[config.mk]
export PLATFORM = asap7
export DESIGN_NAME = multi_dataflow_job_sequencer
export DESIGN_NICKNAME = d
export VERILOG_FILES = /design/src/rtl/multi_dataflow_job_sequencer.sv
export SDC_FILE = /design/constraint.sdc
export NUM_CORES = 1
export LEC_CHECK = 0
export BUFFER_PORTS_ARGS = -buffer_cell BUFx3_ASAP7_75t_R
export CORE_ASPECT_RATIO = 0.75
export CORE_MARGIN = 1.2
export CORE_UTILIZATION = 45
export CORNER = BC
export DETAILED_ROUTE_END_ITERATION = 8
export GPL_TIMING_DRIVEN = 0
export HOLD_SLACK_MARGIN = 5.0
export PLACE_DENSITY = 0.71
export SETUP_SLACK_MARGIN = 5.0
export SLEW_MARGIN = 20
export SYNTH_ARGS = -nofsm -noshare
export SYNTH_HDL_FRONTEND = slang
export SYNTH_SLANG_ARGS = --single-unit
[constraint.sdc]
# times in ps, capacitances in fF
create_clock -name clk_i -period 276 [get_ports clk_i]
set_input_delay 27.6 -clock clk_i [delete_from_list [all_inputs] [get_ports clk_i]]
set_output_delay 27.6 -clock clk_i [all_outputs]
set_load 5 [all_outputs]
[src/rtl/multi_dataflow_job_sequencer.sv]
// multi_dataflow_job_sequencer: runs streamers and engine through every iteration of a job.
// Define MDF_SEQ_WATCHDOG_EN to add a no-progress watchdog that aborts the job in COMPUTE.
module multi_dataflow_job_sequencer #(
    parameter int ITER_W  = 16,
    parameter int LEN_W   = 32,
    parameter int TIMEOUT = 4096
) (
    input  logic              clk_i,
    input  logic              rst_ni,
    input  logic              clear_i,
    input  logic              trigger_i,
    input  logic [ITER_W-1:0] n_iter_i,
    input  logic [LEN_W-1:0]  len_i,
    output logic              src_start_o,
    output logic              sink_start_o,
    input  logic              src_done_i,
    input  logic              sink_done_i,
    output logic              eng_start_o,
    output logic              eng_clear_o,
    input  logic              eng_ready_i,
    input  logic [LEN_W-1:0]  out_cnt_i,
    input  logic              out_hs_i,
    output logic              busy_o,
    output logic [ITER_W-1:0] iter_o,
    output logic              evt_o,
    output logic              err_o
);
    typedef enum logic [2:0] {IDLE, START_STR, START_ENG, COMPUTE, NEXT, DONE} state_t;

    state_t            state_q, state_d;
    logic [ITER_W-1:0] n_iter_q, iter_q;
    logic [LEN_W-1:0]  len_q;
    logic              src_f, sink_f, both, last, accept, timeout, abort_q, collect;

    assign accept  = state_q == IDLE && trigger_i;
    assign collect = state_q == START_ENG || state_q == COMPUTE;
    assign both    = (src_f | src_done_i) & (sink_f | sink_done_i);
    // a zero-iteration job passes through NEXT only to give busy_o its one cycle
    assign last    = n_iter_q == '0 || iter_q == n_iter_q - ITER_W'(1);
    assign iter_o  = iter_q;

    always_comb begin
        state_d = state_q;
        case (state_q)
            IDLE:      if (trigger_i) state_d = n_iter_i == '0 ? NEXT : START_STR;
            START_STR: state_d = START_ENG;
            START_ENG: if (eng_ready_i) state_d = COMPUTE;
            COMPUTE:   if (both || timeout) state_d = NEXT;
            NEXT:      state_d = last || abort_q ? DONE : START_STR;
            DONE:      state_d = IDLE;
            default:   state_d = IDLE;
        endcase
    end

    always_ff @(posedge clk_i or negedge rst_ni) begin
        if (!rst_ni) begin
            state_q      <= IDLE;
            n_iter_q     <= '0;
            iter_q       <= '0;
            len_q        <= '0;
            src_f        <= 1'b0;
            sink_f       <= 1'b0;
            src_start_o  <= 1'b0;
            sink_start_o <= 1'b0;
            eng_start_o  <= 1'b0;
            eng_clear_o  <= 1'b0;
            busy_o       <= 1'b0;
            evt_o        <= 1'b0;
            err_o        <= 1'b0;
        end else if (clear_i) begin
            state_q      <= IDLE;
            n_iter_q     <= '0;
            iter_q       <= '0;
            len_q        <= '0;
            src_f        <= 1'b0;
            sink_f       <= 1'b0;
            src_start_o  <= 1'b0;
            sink_start_o <= 1'b0;
            eng_start_o  <= 1'b0;
            eng_clear_o  <= 1'b0;
            busy_o       <= 1'b0;
            evt_o        <= 1'b0;
            err_o        <= 1'b0;
        end else begin
            state_q <= state_d;
            if (accept) begin
                n_iter_q <= n_iter_i;
                len_q    <= len_i;
                iter_q   <= '0;
            end else if (state_q == NEXT && state_d == START_STR) begin
                iter_q <= iter_q + ITER_W'(1);
            end
            src_f        <= collect & (src_f | src_done_i);
            sink_f       <= collect & (sink_f | sink_done_i);
            src_start_o  <= state_d == START_STR;
            sink_start_o <= state_d == START_STR;
            eng_start_o  <= state_q == START_ENG && state_d == COMPUTE;
            eng_clear_o  <= state_q == COMPUTE && state_d == NEXT;
            busy_o       <= state_d != IDLE && state_d != DONE;
            evt_o        <= state_d == DONE;
            if (accept)
                err_o <= 1'b0;
            else if (state_q == COMPUTE && (timeout || (both && out_cnt_i < len_q)))
                err_o <= 1'b1;
        end
    end

`ifdef MDF_SEQ_WATCHDOG_EN
    localparam int WD_W = $clog2(TIMEOUT + 1);
    logic [WD_W-1:0] wd_q;

    assign timeout = state_q == COMPUTE && !out_hs_i && wd_q == WD_W'(TIMEOUT - 1);

    always_ff @(posedge clk_i or negedge rst_ni) begin
        if (!rst_ni) begin
            wd_q    <= '0;
            abort_q <= 1'b0;
        end else if (clear_i) begin
            wd_q    <= '0;
            abort_q <= 1'b0;
        end else begin
            wd_q    <= state_q == COMPUTE && state_d == COMPUTE && !out_hs_i ? wd_q + WD_W'(1) : '0;
            abort_q <= accept ? 1'b0 : abort_q | timeout;
        end
    end
`else
    logic unused_wd;
    assign timeout   = 1'b0;
    assign abort_q   = 1'b0;
    assign unused_wd = out_hs_i ^ (TIMEOUT == 0);
`endif
endmodule

======== After elaboration in Yosys (flattened, before gate mapping) ========
Index checks and enable logic that the tools add are counted.
storage, ports and cells
  bits in registers ....................... 75
  bits of input ports ..................... 88
  output and inout bits ................... 23
  word-level logic and storage cells ...... 70
operators by class
  add/sub/neg operators ................... 2
  order comparisons ....................... 1
  equal/unequal tests ..................... 10
  multiplexer cells ....................... 24
  bitwise logic cells ..................... 5
  reductions and logical operators ........ 16
operators by type and width
  kind                                                                   number
  16-bit 2-to-1 mux                                                      5
  32-bit 2-to-1 mux                                                      2
  16-bit zero test                                                       2
  32-bit < comparator                                                    1
  3-bit 2-to-1 mux                                                       6
  16-bit by 1-bit adder with 16-bit output (second input constant)       1
  16-bit == test                                                         1
  16-bit by 1-bit subtractor with 16-bit output (second input constant)  1
  3-bit one-hot mux with 5 select lines                                  1
  1-bit 2-to-1 mux                                                       10
  3-bit by 2-bit == test with 1-bit output (second input constant)       3
  3-bit == test (second input constant)                                  3
  3-bit nonzero test                                                     3
  1-bit logical AND                                                      7
  3-bit by 1-bit == test with 1-bit output (second input constant)       2
  1-bit bitwise AND                                                      3
  3-bit zero test                                                        1
  3-bit != test (second input constant)                                  1
  1-bit logical OR                                                       2
  1-bit bitwise OR                                                       2
  2-bit nonzero test                                                     1

======== Logic depth before layout (Yosys ltp) ========
Gate-level depths: netlist of the first run.
  depth after elaboration ................. 10
  gate-level depth with buffers ........... 10
  mapped depth without buffers ............ 8

======== Worst setup path after synthesis of the first run ========
Ideal clock, no wire load.
  path kind ............................... reg2reg
  from .................................... register n_iter_q[4]
  to ...................................... register iter_q[15], in the netlist iter_o[15]
  arrival ................................. 275.9 ps
  setup slack ............................. -14.8 ps
  stages on the path, launching flop included .. 10
  path buffers ............................ 1
  period minus slack after synthesis ...... 290.8 ps
  cells stage by stage .................... DFFASRHQNx1 > AND4x1 > AND5x1 > XNOR2x2 > OR5x1 > OR5x1 > AND2x4 > BUFx3 > AO21x1 > NAND2x1
between the ends
  cells in the longest elaborated chain, start to end .. 8
  elaborated cells between the ends (all ways) .. 9
  classes of those cells .................. add/sub: 1; eq/ne: 2; mux: 2; reduce/logical: 4
RTL lines
  what                                           line  text
  from (decl)                                    31    logic [ITER_W-1:0] n_iter_q, iter_q;
  from (signal assigned)                         87    n_iter_q <= n_iter_i;
  16-bit by 1-bit subtractor with 16-bit output  39    assign last = n_iter_q == '0 || iter_q == n_iter_q - ITER_W'(1);
  16-bit == test                                 39
  1-bit logical OR (*)                           39
  3-bit 2-to-1 mux (*)                           49    NEXT: state_d = last || abort_q ? DONE : START_STR;
  3-bit one-hot mux with 5 select lines (*)      44    case (state_q)
  3-bit by 1-bit == test with 1-bit output (*)   90    end else if (state_q == NEXT && state_d == START_STR) begin
  1-bit logical AND (*)                          90
  3-bit nonzero test (no source line) (*)        --
  to (signal assigned)                           91    iter_q <= iter_q + ITER_W'(1);
  to (decl)                                      31
Every way passes the cells marked *; elsewhere a longest branch is shown, timed or not.
A chain may end at the register's enable or synchronous reset.

======== Worst setup path after layout of the first run ========
  from .................................... register n_iter_q[1]
  to ...................................... register iter_q[10], in the netlist iter_o[10]
Same word-level chain as after synthesis.

==> impl_summary.txt, run 1 <==
----------------------------------------------------
[Outcome]
  Status ... finished with violations
  Failing checks ... setup timing

[Logic synthesis]
  Sequential element share of the synthesized area ... 0.4153
  Seq cells post-synth ... 75
  Library cells used by synthesis ... 37
  Share of flip-flops with an asynchronous set or reset ... 1.000
  Warning count from the yosys run ... 1
  Synth area leaders ... DFFASRHQNx1 (42%), OA211x2 (9.5%), NAND2x1 (7.9%)
  Gate count of the mapped netlist ... 470
  Most instantiated flip-flop cell in the synthesis netlist ... DFFASRHQNx1
  Syn avg cell area ... 0.1456 µm²
  Post-Synthesis Cell Area ... 68.45 µm²
  Post-synthesis cell type with the largest combined area ... DFFASRHQNx1
  Top-area cell type share of the netlist area ... 0.4153

[Worst setup path]
  Number of gates on the worst path with buffers counted ... 9
  Top delay family on crit path ... simple AND/OR/NAND/NOR gates
  Element type at the critical path end ... register
  CP dominant cell by count ... OR5x1
  Largest fanout of any net on the critical path ... 5
  Arr. time, crit path ... 328 ps
  Max stage delay cell, worst path ... DFFASRHQNx1
  Kind of launch point of the worst setup path ... register
  WP buf/inv ... 1
  R2R cell count ... 9
  Kind of critical path ... register to register
  Data required time at the worst endpoint ... 309 ps
  Flop2flop setup slack ... -19 ps
  Max stage delay on crit path ... 53 ps
  Cell chain of the critical path ... AND3x4 -> AND5x1 -> XNOR2x2 -> OR5x1 -> OR5x1 -> AND2x4 -> BUFx12f -> NAND2x2 -> AND3x1

[Clock tree]
  Register clock-pin slew on the reported worst setup and hold paths ... 18 ps
  Count of clock tree sinks ... 75
  CTS tree ... built
  Clock Tree Buf Depth ... 2
  Number of levels in the clock H-tree ... 3
  Number of clock buffers inserted by TritonCTS ... 9
  Cell chosen for the clock root ... BUFx4
  Clock latency of the later-clocked register in the worst-skew pair ... 48 ps

[Pwr]
  NetSw ... 0.3385 mW
  Reg power frac ... 0.343
  Clk network pwr share ... 0.278
  Cell internal pwr ... 0.6597 mW
  Power per Cell Area ... 10770 nW/µm²
  Net switching fraction of the power ... 0.3391
  Highest ir drop seen on vdd ... 3.789 mV
  Gate power share ... 0.379
  Static Leakage ... 53.42 nW

[Final layout]
  Area added between synthesis and finish ... 35.36%
  Antenna diode count ... 0
  Summed area of non-filler cells in the final layout ... 92.66 µm²
  Area of all sequential standard cells ... 28.43 µm²
  Fillers ... 791
  Nets@finish ... 834
  Share of layout cells above drive strength 1 ... 0.4993
  Total area of multi-input combinational cells ... 37.50 µm²

[STA]
  Final max-slew violation count ... 0
  Worst Tran Pin Value ... 187.3 ps
  Final setup violation count ... 19
  Worst Slack Setup Final ... -19.13 ps
  Part of the cycle the worst path needs ... 1.069
  Clock skew ... 3.188 ps
  Post-layout minimum cycle time ... 295.1 ps
  RSZ-0062 raised after global routing ... true
  Final Hold Fails ... 0
  Max Freq ... 3.388 GHz
  Worst slew slack as a fraction of its limit ... 0.4146

[Placement]
  Post-placement worst setup slack ... -22.71 ps
  Gp weighted congestion ... 0.5605
  DPL Wire Length ... 1231 µm
  I/O Buffers ... 108
  Post-detailed-placement cell area ... 83.65 µm²

[GRT]
  Number of global-route vias before repair ... 5479
  GRT Total Usage ... 0.09228
  Overflow left after global routing ... 0
  Wire length of the first global-routing pass ... 2604 µm
  Largest net degree at the start of global routing ... 76

[Die]
  Site Rows ... 39
  DIE AREA ... 217.7 µm²
  Core Area ... 149.0 µm²
  I/O pin cnt ... 111
  Die Ht ... 13.08 µm
  Die W ... 16.64 µm
  Initial cell density of the core ... 0.4595

[Min path]
  Cells on Worst Hold Path ... 3
  Hold/Removal Path Class ... primary input to register

[Drt]
  DRC violations left ... 0
  Starting DRT DRC Count ... 98
  Routed via count ... 5810
  Vias per cell ... 7.025
  Routed WL ... 1669 µm
  Count of nets left with antenna violations after detail routing ... 0
  Wire per inst ... 2.018 µm
  Detailed-router iteration count before antenna repair ... 4

[Job]
  Max-cap violations ... 0

----------------------------------------------------
## path summary, 6_finish.rpt
| path | from | endpoint |
|---|---|---|
| max in group asynchronous | rst_ni | iter_o[11]$_DFFE_PN0P_ |
| hold reg to reg | err_o$_DFFE_PN0P_ | err_o$_DFFE_PN0P_ |
| min in group asynchronous | rst_ni | len_q[22]$_DFFE_PN0P_ |
| setup reg to reg | n_iter_q[1]$_DFFE_PN0P_ | iter_o[10]$_DFFE_PN0P_ |
| setup / recovery | n_iter_q[1]$_DFFE_PN0P_ | iter_o[10]$_DFFE_PN0P_ |
| hold / removal | len_i[4] | len_q[4]$_DFFE_PN0P_ |
## cell usage in the layout (no fill, tap or decap), types with 4 or more instances in the layout
cell / instances
BUFx3: 131
BUFx2: 80
DFFASRHQNx1: 75
TIEHIx1: 75
OA211x2: 56
NAND2x1: 53
INVx1: 33
AND3x1: 22
XNOR2x2: 19
AO21x1: 18
AND2x2: 16
OR3x1: 15
NOR2x1: 15
OR4x1: 13
AND4x1: 10
MAJx2: 10
XOR2x2: 9
NAND2x2: 9
BUFx4: 9
OR2x2: 8
OA21x2: 7
AO22x1: 7
OR5x1: 6
AOI21x1: 6
OAI22x1: 5
AO221x1: 5
AND5x1: 5
AND2x4: 4
BUFx6f: 4
## Yosys cell counts (14+ instances only)
cell type	n
DFFASRHQNx1	75
NAND2x1	62
OA211x2	56
INVx1	33
AND3x1	22
BUFx2	21
AND2x2	19
XNOR2x2	19
AO21x1	18
NOR2x1	15
OR3x1	15
OR4x1	14
## per-layer routing
metal	vias up	GRT usage	wire length, µm
M1	2170	-	-
M2	3170	0.2159	632
M3	383	0.1800	796
M4	87	0.03119	166
M5	0	0.02494	74
M6	0	0	0
M7	-	0	0
## cell families after synthesis
family / share of synthesized area
buffers and inverters: 0.04814
other: 0.0006390
flip-flops: 0.4153
AO/OA/AOI/OAI: 0.2011
adder cells (fa/ha/maj): 0.01917
XOR/XNOR: 0.06560
AND/OR/NAND/NOR: 0.2501
## power groups by stage
stage	clock network, mW	logic, mW	registers [mW]
final	0.277	0.378	0.342
after global routing	0.292	0.394	0.344
after CTS	0.281	0.373	0.342
after detailed placement	0	0.332	0.354
after global placement	0	0.328	0.353
after floorplan	0	0.257	0.349
## timing repair
action	4_1_cts	5_1_grt
pin swaps	15	23
setup endpoints to repair	19	19
hold endpoints to repair	53	6
hold buffers	54	3
gates cloned	1	0
setup buffers	22	3
resized for setup	6	11
## registers in the layout (all words and copies together), names as in the netlist
| register | count |
|---|---|
| err_o | 1 |
| iter_o | 16 |
| src_f | 1 |
| n_iter_q | 16 |
| state_q | 3 |
| evt_o | 1 |
| sink_start_o | 1 |
| len_q | 32 |
| busy_o | 1 |
| eng_start_o | 1 |
| eng_clear_o | 1 |
| sink_f | 1 |
## tightest hold or removal path: stages
cell and delay [ps]:
BUFx2 10, BUFx3 11, OA211x2 21
## per-stage QoR
stage	TNS, ps	instances	hold WS [ps]	utilization	total power, mW
finish	-250.6	827	8.595	0.6219	0.9982
global route	-348.1	827	6.044	0.6219	1.030
CTS	-277.1	821	5.301	0.6146	0.9966
detailed placement	-313.4	730	39.85	0.5615	0.6863
global placement	-299.2	730	39.25	0.5615	0.6817
floorplan	-47.66	544	10.70	-	0.6056
## layout make-up
class,instances,area share
Tap cell,78,0.02455
Multi-Input combinational cell,337,0.4047
Timing Repair Buffer,191,0.1736
Clock buffer,13,0.01652
Buffer,24,0.02187
Sequential cell,75,0.3068
Inverter,33,0.01558
Clock inverter,1,0.0009441
Tie cell,75,0.03541
Note: power is estimated with default switching activity, not from simulation.
==> run 2: changes to the inputs <==
Settings changed: CORE_MARGIN 1.2 to default, CORE_UTILIZATION 45 to 49, PLACE_DENSITY 0.71 to 0.76, REMOVE_ABC_BUFFERS from default to 1.
==> impl_summary.txt, run 2 (synthesized netlist as in run 1, its figures left out) <==
----------------------------------------------------
[Outcome]
  Status ... finished with violations (unchanged)
  Failing checks ... hold timing, setup timing (was setup timing)

[Pwr]
  Static Leakage ... 51.72 nW (was 53.42 nW)
  Overall power of the completed layout ... 1.039 mW (was 0.9982 mW)
  NetSw ... 0.3413 mW (was 0.3385 mW)
  Clk network pwr share ... 0.306 (was 0.278)
  Gate power share ... 0.366 (was 0.379)
  Cell internal pwr ... 0.6972 mW (was 0.6597 mW)
  Net switching fraction of the power ... 0.3287 (was 0.3391)
  Power per Cell Area ... 11400 nW/µm² (was 10770 nW/µm²)
  Reg power frac ... 0.328 (was 0.343)
  Highest ir drop seen on vdd ... 4.274 mV (was 3.789 mV)

[Drt]
  Starting DRT DRC Count ... 146 (was 98)
  Uppermost routed layer ... M5 (unchanged)
  DRC violations left ... 0 (unchanged)
  M2 wire length ... 630 µm (was 632 µm)
  Routed wire length on M3 ... 771 µm (was 796 µm)
  M4 routed WL ... 182 µm (was 166 µm)
  Wire per inst ... 2.070 µm (was 2.018 µm)
  Routed via count ... 5706 (was 5810)
  Count of nets left with antenna violations after detail routing ... 0 (unchanged)
  Vias per cell ... 7.106 (was 7.025)
  Detailed-router iteration count before antenna repair ... 4 (unchanged)
  Routed WL ... 1662 µm (was 1669 µm)

[Worst setup path]
  Largest fanout of any net on the critical path ... 7 (was 5)
  Data required time at the worst endpoint ... 312 ps (was 309 ps)
  Max stage delay on crit path ... 51 ps (was 53 ps)
  Top delay family on crit path ... simple AND/OR/NAND/NOR gates (unchanged)
  Arr. time, crit path ... 330 ps (was 328 ps)
  WP buf/inv ... 1 (unchanged)
  R2R cell count ... 9 (unchanged)
  Max stage delay cell, worst path ... OR5x2 (was DFFASRHQNx1)
  Reg-to-reg critical path startpoint ... n_iter_q[1]$_DFFE_PN0P_ (unchanged)
  Cell chain of the critical path ... BUFx3 -> AND2x2 -> XNOR2x2 -> OA211x2 -> OR5x1 -> OR5x2 -> AND2x6 -> NAND2x2 -> AND3x1 (was AND3x4 -> AND5x1 -> XNOR2x2 -> OR5x1 -> OR5x1 -> AND2x4 -> BUFx12f -> NAND2x2 -> AND3x1)
  Element type at the critical path end ... register (unchanged)
  Reg-to-reg critical path endpoint ... iter_o[5]$_DFFE_PN0P_ (was iter_o[10]$_DFFE_PN0P_)
  Flop2flop setup slack ... -18 ps (was -19 ps)
  Kind of critical path ... register to register (unchanged)
  Kind of launch point of the worst setup path ... register (unchanged)

[Job]
  Max-cap violations ... 0 (unchanged)

[Die]
  Die Ht ... 12.24 µm (was 13.08 µm)
  DIE AREA ... 191.4 µm² (was 217.7 µm²)
  Initial cell density of the core ... 0.5035 (was 0.4595)
  I/O pin cnt ... 111 (unchanged)
  Site Rows ... 37 (was 39)
  Die W ... 15.65 µm (was 16.64 µm)
  Core Area ... 135.9 µm² (was 149.0 µm²)

[STA]
  Worst Tran Pin Value ... 249.6 ps (was 187.3 ps)
  Worst hold slack after final layout ... -8.135 ps (was 8.595 ps)
  Worst slew slack as a fraction of its limit ... 0.2200 (was 0.4146)
  Max Freq ... 3.402 GHz (was 3.388 GHz)
  Final setup violation count ... 18 (was 19)
  Post-layout minimum cycle time ... 293.9 ps (was 295.1 ps)
  Clock skew ... 3.386 ps (was 3.188 ps)
  RSZ-0062 raised after global routing ... true (unchanged)
  Worst Slack Setup Final ... -17.93 ps (was -19.13 ps)
  Final Hold Fails ... 3 (was 0)
  Part of the cycle the worst path needs ... 1.065 (was 1.069)
  Final max-slew violation count ... 0 (unchanged)

[Clock tree]
  Clock latency of the later-clocked register in the worst-skew pair ... 48 ps (about the same)
  CTS tree ... built (unchanged)
  Register clock-pin slew on the reported worst setup and hold paths ... 17 ps (was 18 ps)
  Number of levels in the clock H-tree ... 3 (unchanged)
  Count of clock tree sinks ... 75 (unchanged)
  Number of clock buffers inserted by TritonCTS ... 9 (unchanged)
  Clock Tree Buf Depth ... 2 (unchanged)
  Cell chosen for the clock root ... BUFx4 (unchanged)

[Final layout]
  Nets@finish ... 812 (was 834)
  Largest register by flop count ... len_q (unchanged)
  Commonest non-fill, non-tap cell in the layout ... BUFx3 (unchanged)
  Area added between synthesis and finish ... 33.10% (was 35.36%)
  Commonest cells after routing, fill and taps aside ... BUFx3 (132), DFFASRHQNx1 (75), TIEHIx1 (75) (was BUFx3 (131), BUFx2 (80), DFFASRHQNx1 (75), TIEHIx1 (75), OA211x2 (56))
  Flip-flop count of the largest register, all copies and words added ... 32 (unchanged)
  Share of layout cells above drive strength 1 ... 0.4897 (was 0.4993)
  Count of non-filler cells in the finished layout ... 803 (was 827)
  Antenna diode count ... 0 (unchanged)

[Placement]
  DPL Wire Length ... 1113 µm (was 1231 µm)
  Gp weighted congestion ... 0.5571 (was 0.5605)
  Post-placement worst setup slack ... -34.32 ps (was -22.71 ps)
  I/O Buffers ... 109 (was 108)
  Placed insts ... 704 (was 730)

[GRT]
  Wire length of the first global-routing pass ... 2656 µm (was 2604 µm)
  Number of global-route vias before repair ... 5508 (was 5479)
  Largest net degree at the start of global routing ... 76 (unchanged)
  Overflow left after global routing ... 0 (unchanged)
  GRT Total Usage ... 0.1079 (was 0.09228)

[Min path]
  Hold/Removal Path Class ... primary input to async pin (was primary input to register)

----------------------------------------------------
[run 2: cell types whose count changed in the layout (fill, tap and decap cells not counted), sizes merged]
cell	delta
OR3	+1
INV	-1
BUF	-22
AND2	+2
[run 2: area by class of cell]
cell class | instances | area [µm²]
Sequential cell | 75 | 28.43
Tap cell | 74 | 2.158
Inverter | 33 | 1.443
Clock buffer | 16 | 1.997
Timing Repair Buffer | 190 | 16.02
Tie cell | 75 | 3.281
Fill cell | 695 | 44.83
Multi-Input combinational cell | 340 | 37.78
[run 2: power by group through the flow]
stage | Clock, mW | Sequential (mW) | Combinational [mW]
finish | 0.317 | 0.341 | 0.380
CTS | 0.320 | 0.340 | 0.372
detailed placement | 0 | 0.355 | 0.323
global route | 0.332 | 0.343 | 0.394
global placement | 0 | 0.354 | 0.345
floorplan | 0 | 0.350 | 0.268
[run 2: per-stage QoR]
step / util / cell area (µm²) / TNS [ps]
CTS: 0.6680 / 90.80 / -122.1
global placement: 0.5997 / 81.53 / -10439
floorplan: - / 69.84 / -7415
global route: 0.6702 / 91.11 / -284.7
finish: 0.6702 / 91.11 / -230.8
detailed placement: 0.6024 / 81.90 / -496.0
[run 2: how the worst max path moves through the flow]
stage / from / cells past startpoint / to / slack, ps
6_report: n_iter_q[1]$_DFFE_PN0P_ / 9 / iter_o[5]$_DFFE_PN0P_ / -18
3_3_place_gp: state_q[0]$_DFF_PN0_ / 7 / iter_o[9]$_DFFE_PN0P_ / -227
4_1_cts: n_iter_q[2]$_DFFE_PN0P_ / 8 / iter_o[1]$_DFFE_PN0P_ / -11
5_1_grt: n_iter_q[2]$_DFFE_PN0P_ / 8 / iter_o[4]$_DFFE_PN0P_ / -21
3_5_place_dp: state_q[0]$_DFF_PN0_ / 8 / iter_o[9]$_DFFE_PN0P_ / -34
2_1_floorplan: state_q[0]$_DFF_PN0_ / 7 / iter_o[12]$_DFFE_PN0P_ / -181
[run 2: timing repair]
action / 4_1_cts / 5_1_grt
hold buffers: 56 / 1
setup endpoints to repair: 19 / 18
pin swaps: 17 / 4
gates resized for setup: 13 / 1
setup buffers: 21 / 2
endpoints found under the hold margin: 54 / 1
cloned: 3 / 0
[run 2: worst reg2reg max path, delay by kind of cell, from the launching register on]
kind | cells | stage delay (ps)
compound gates | 1 | 21
buf+inv | 1 | 18
xor+xnor | 1 | 25
simple gates | 6 | 172
flops | 1 | 47
[run 2: metal layers]
layer  vias to the layer above  GRT usage
M3                         417     0.2023
M2                        3076     0.2559
M6                           0          0
M1                        2132          -
M4                          81    0.04179
M7                           -          0
M5                           0    0.03235
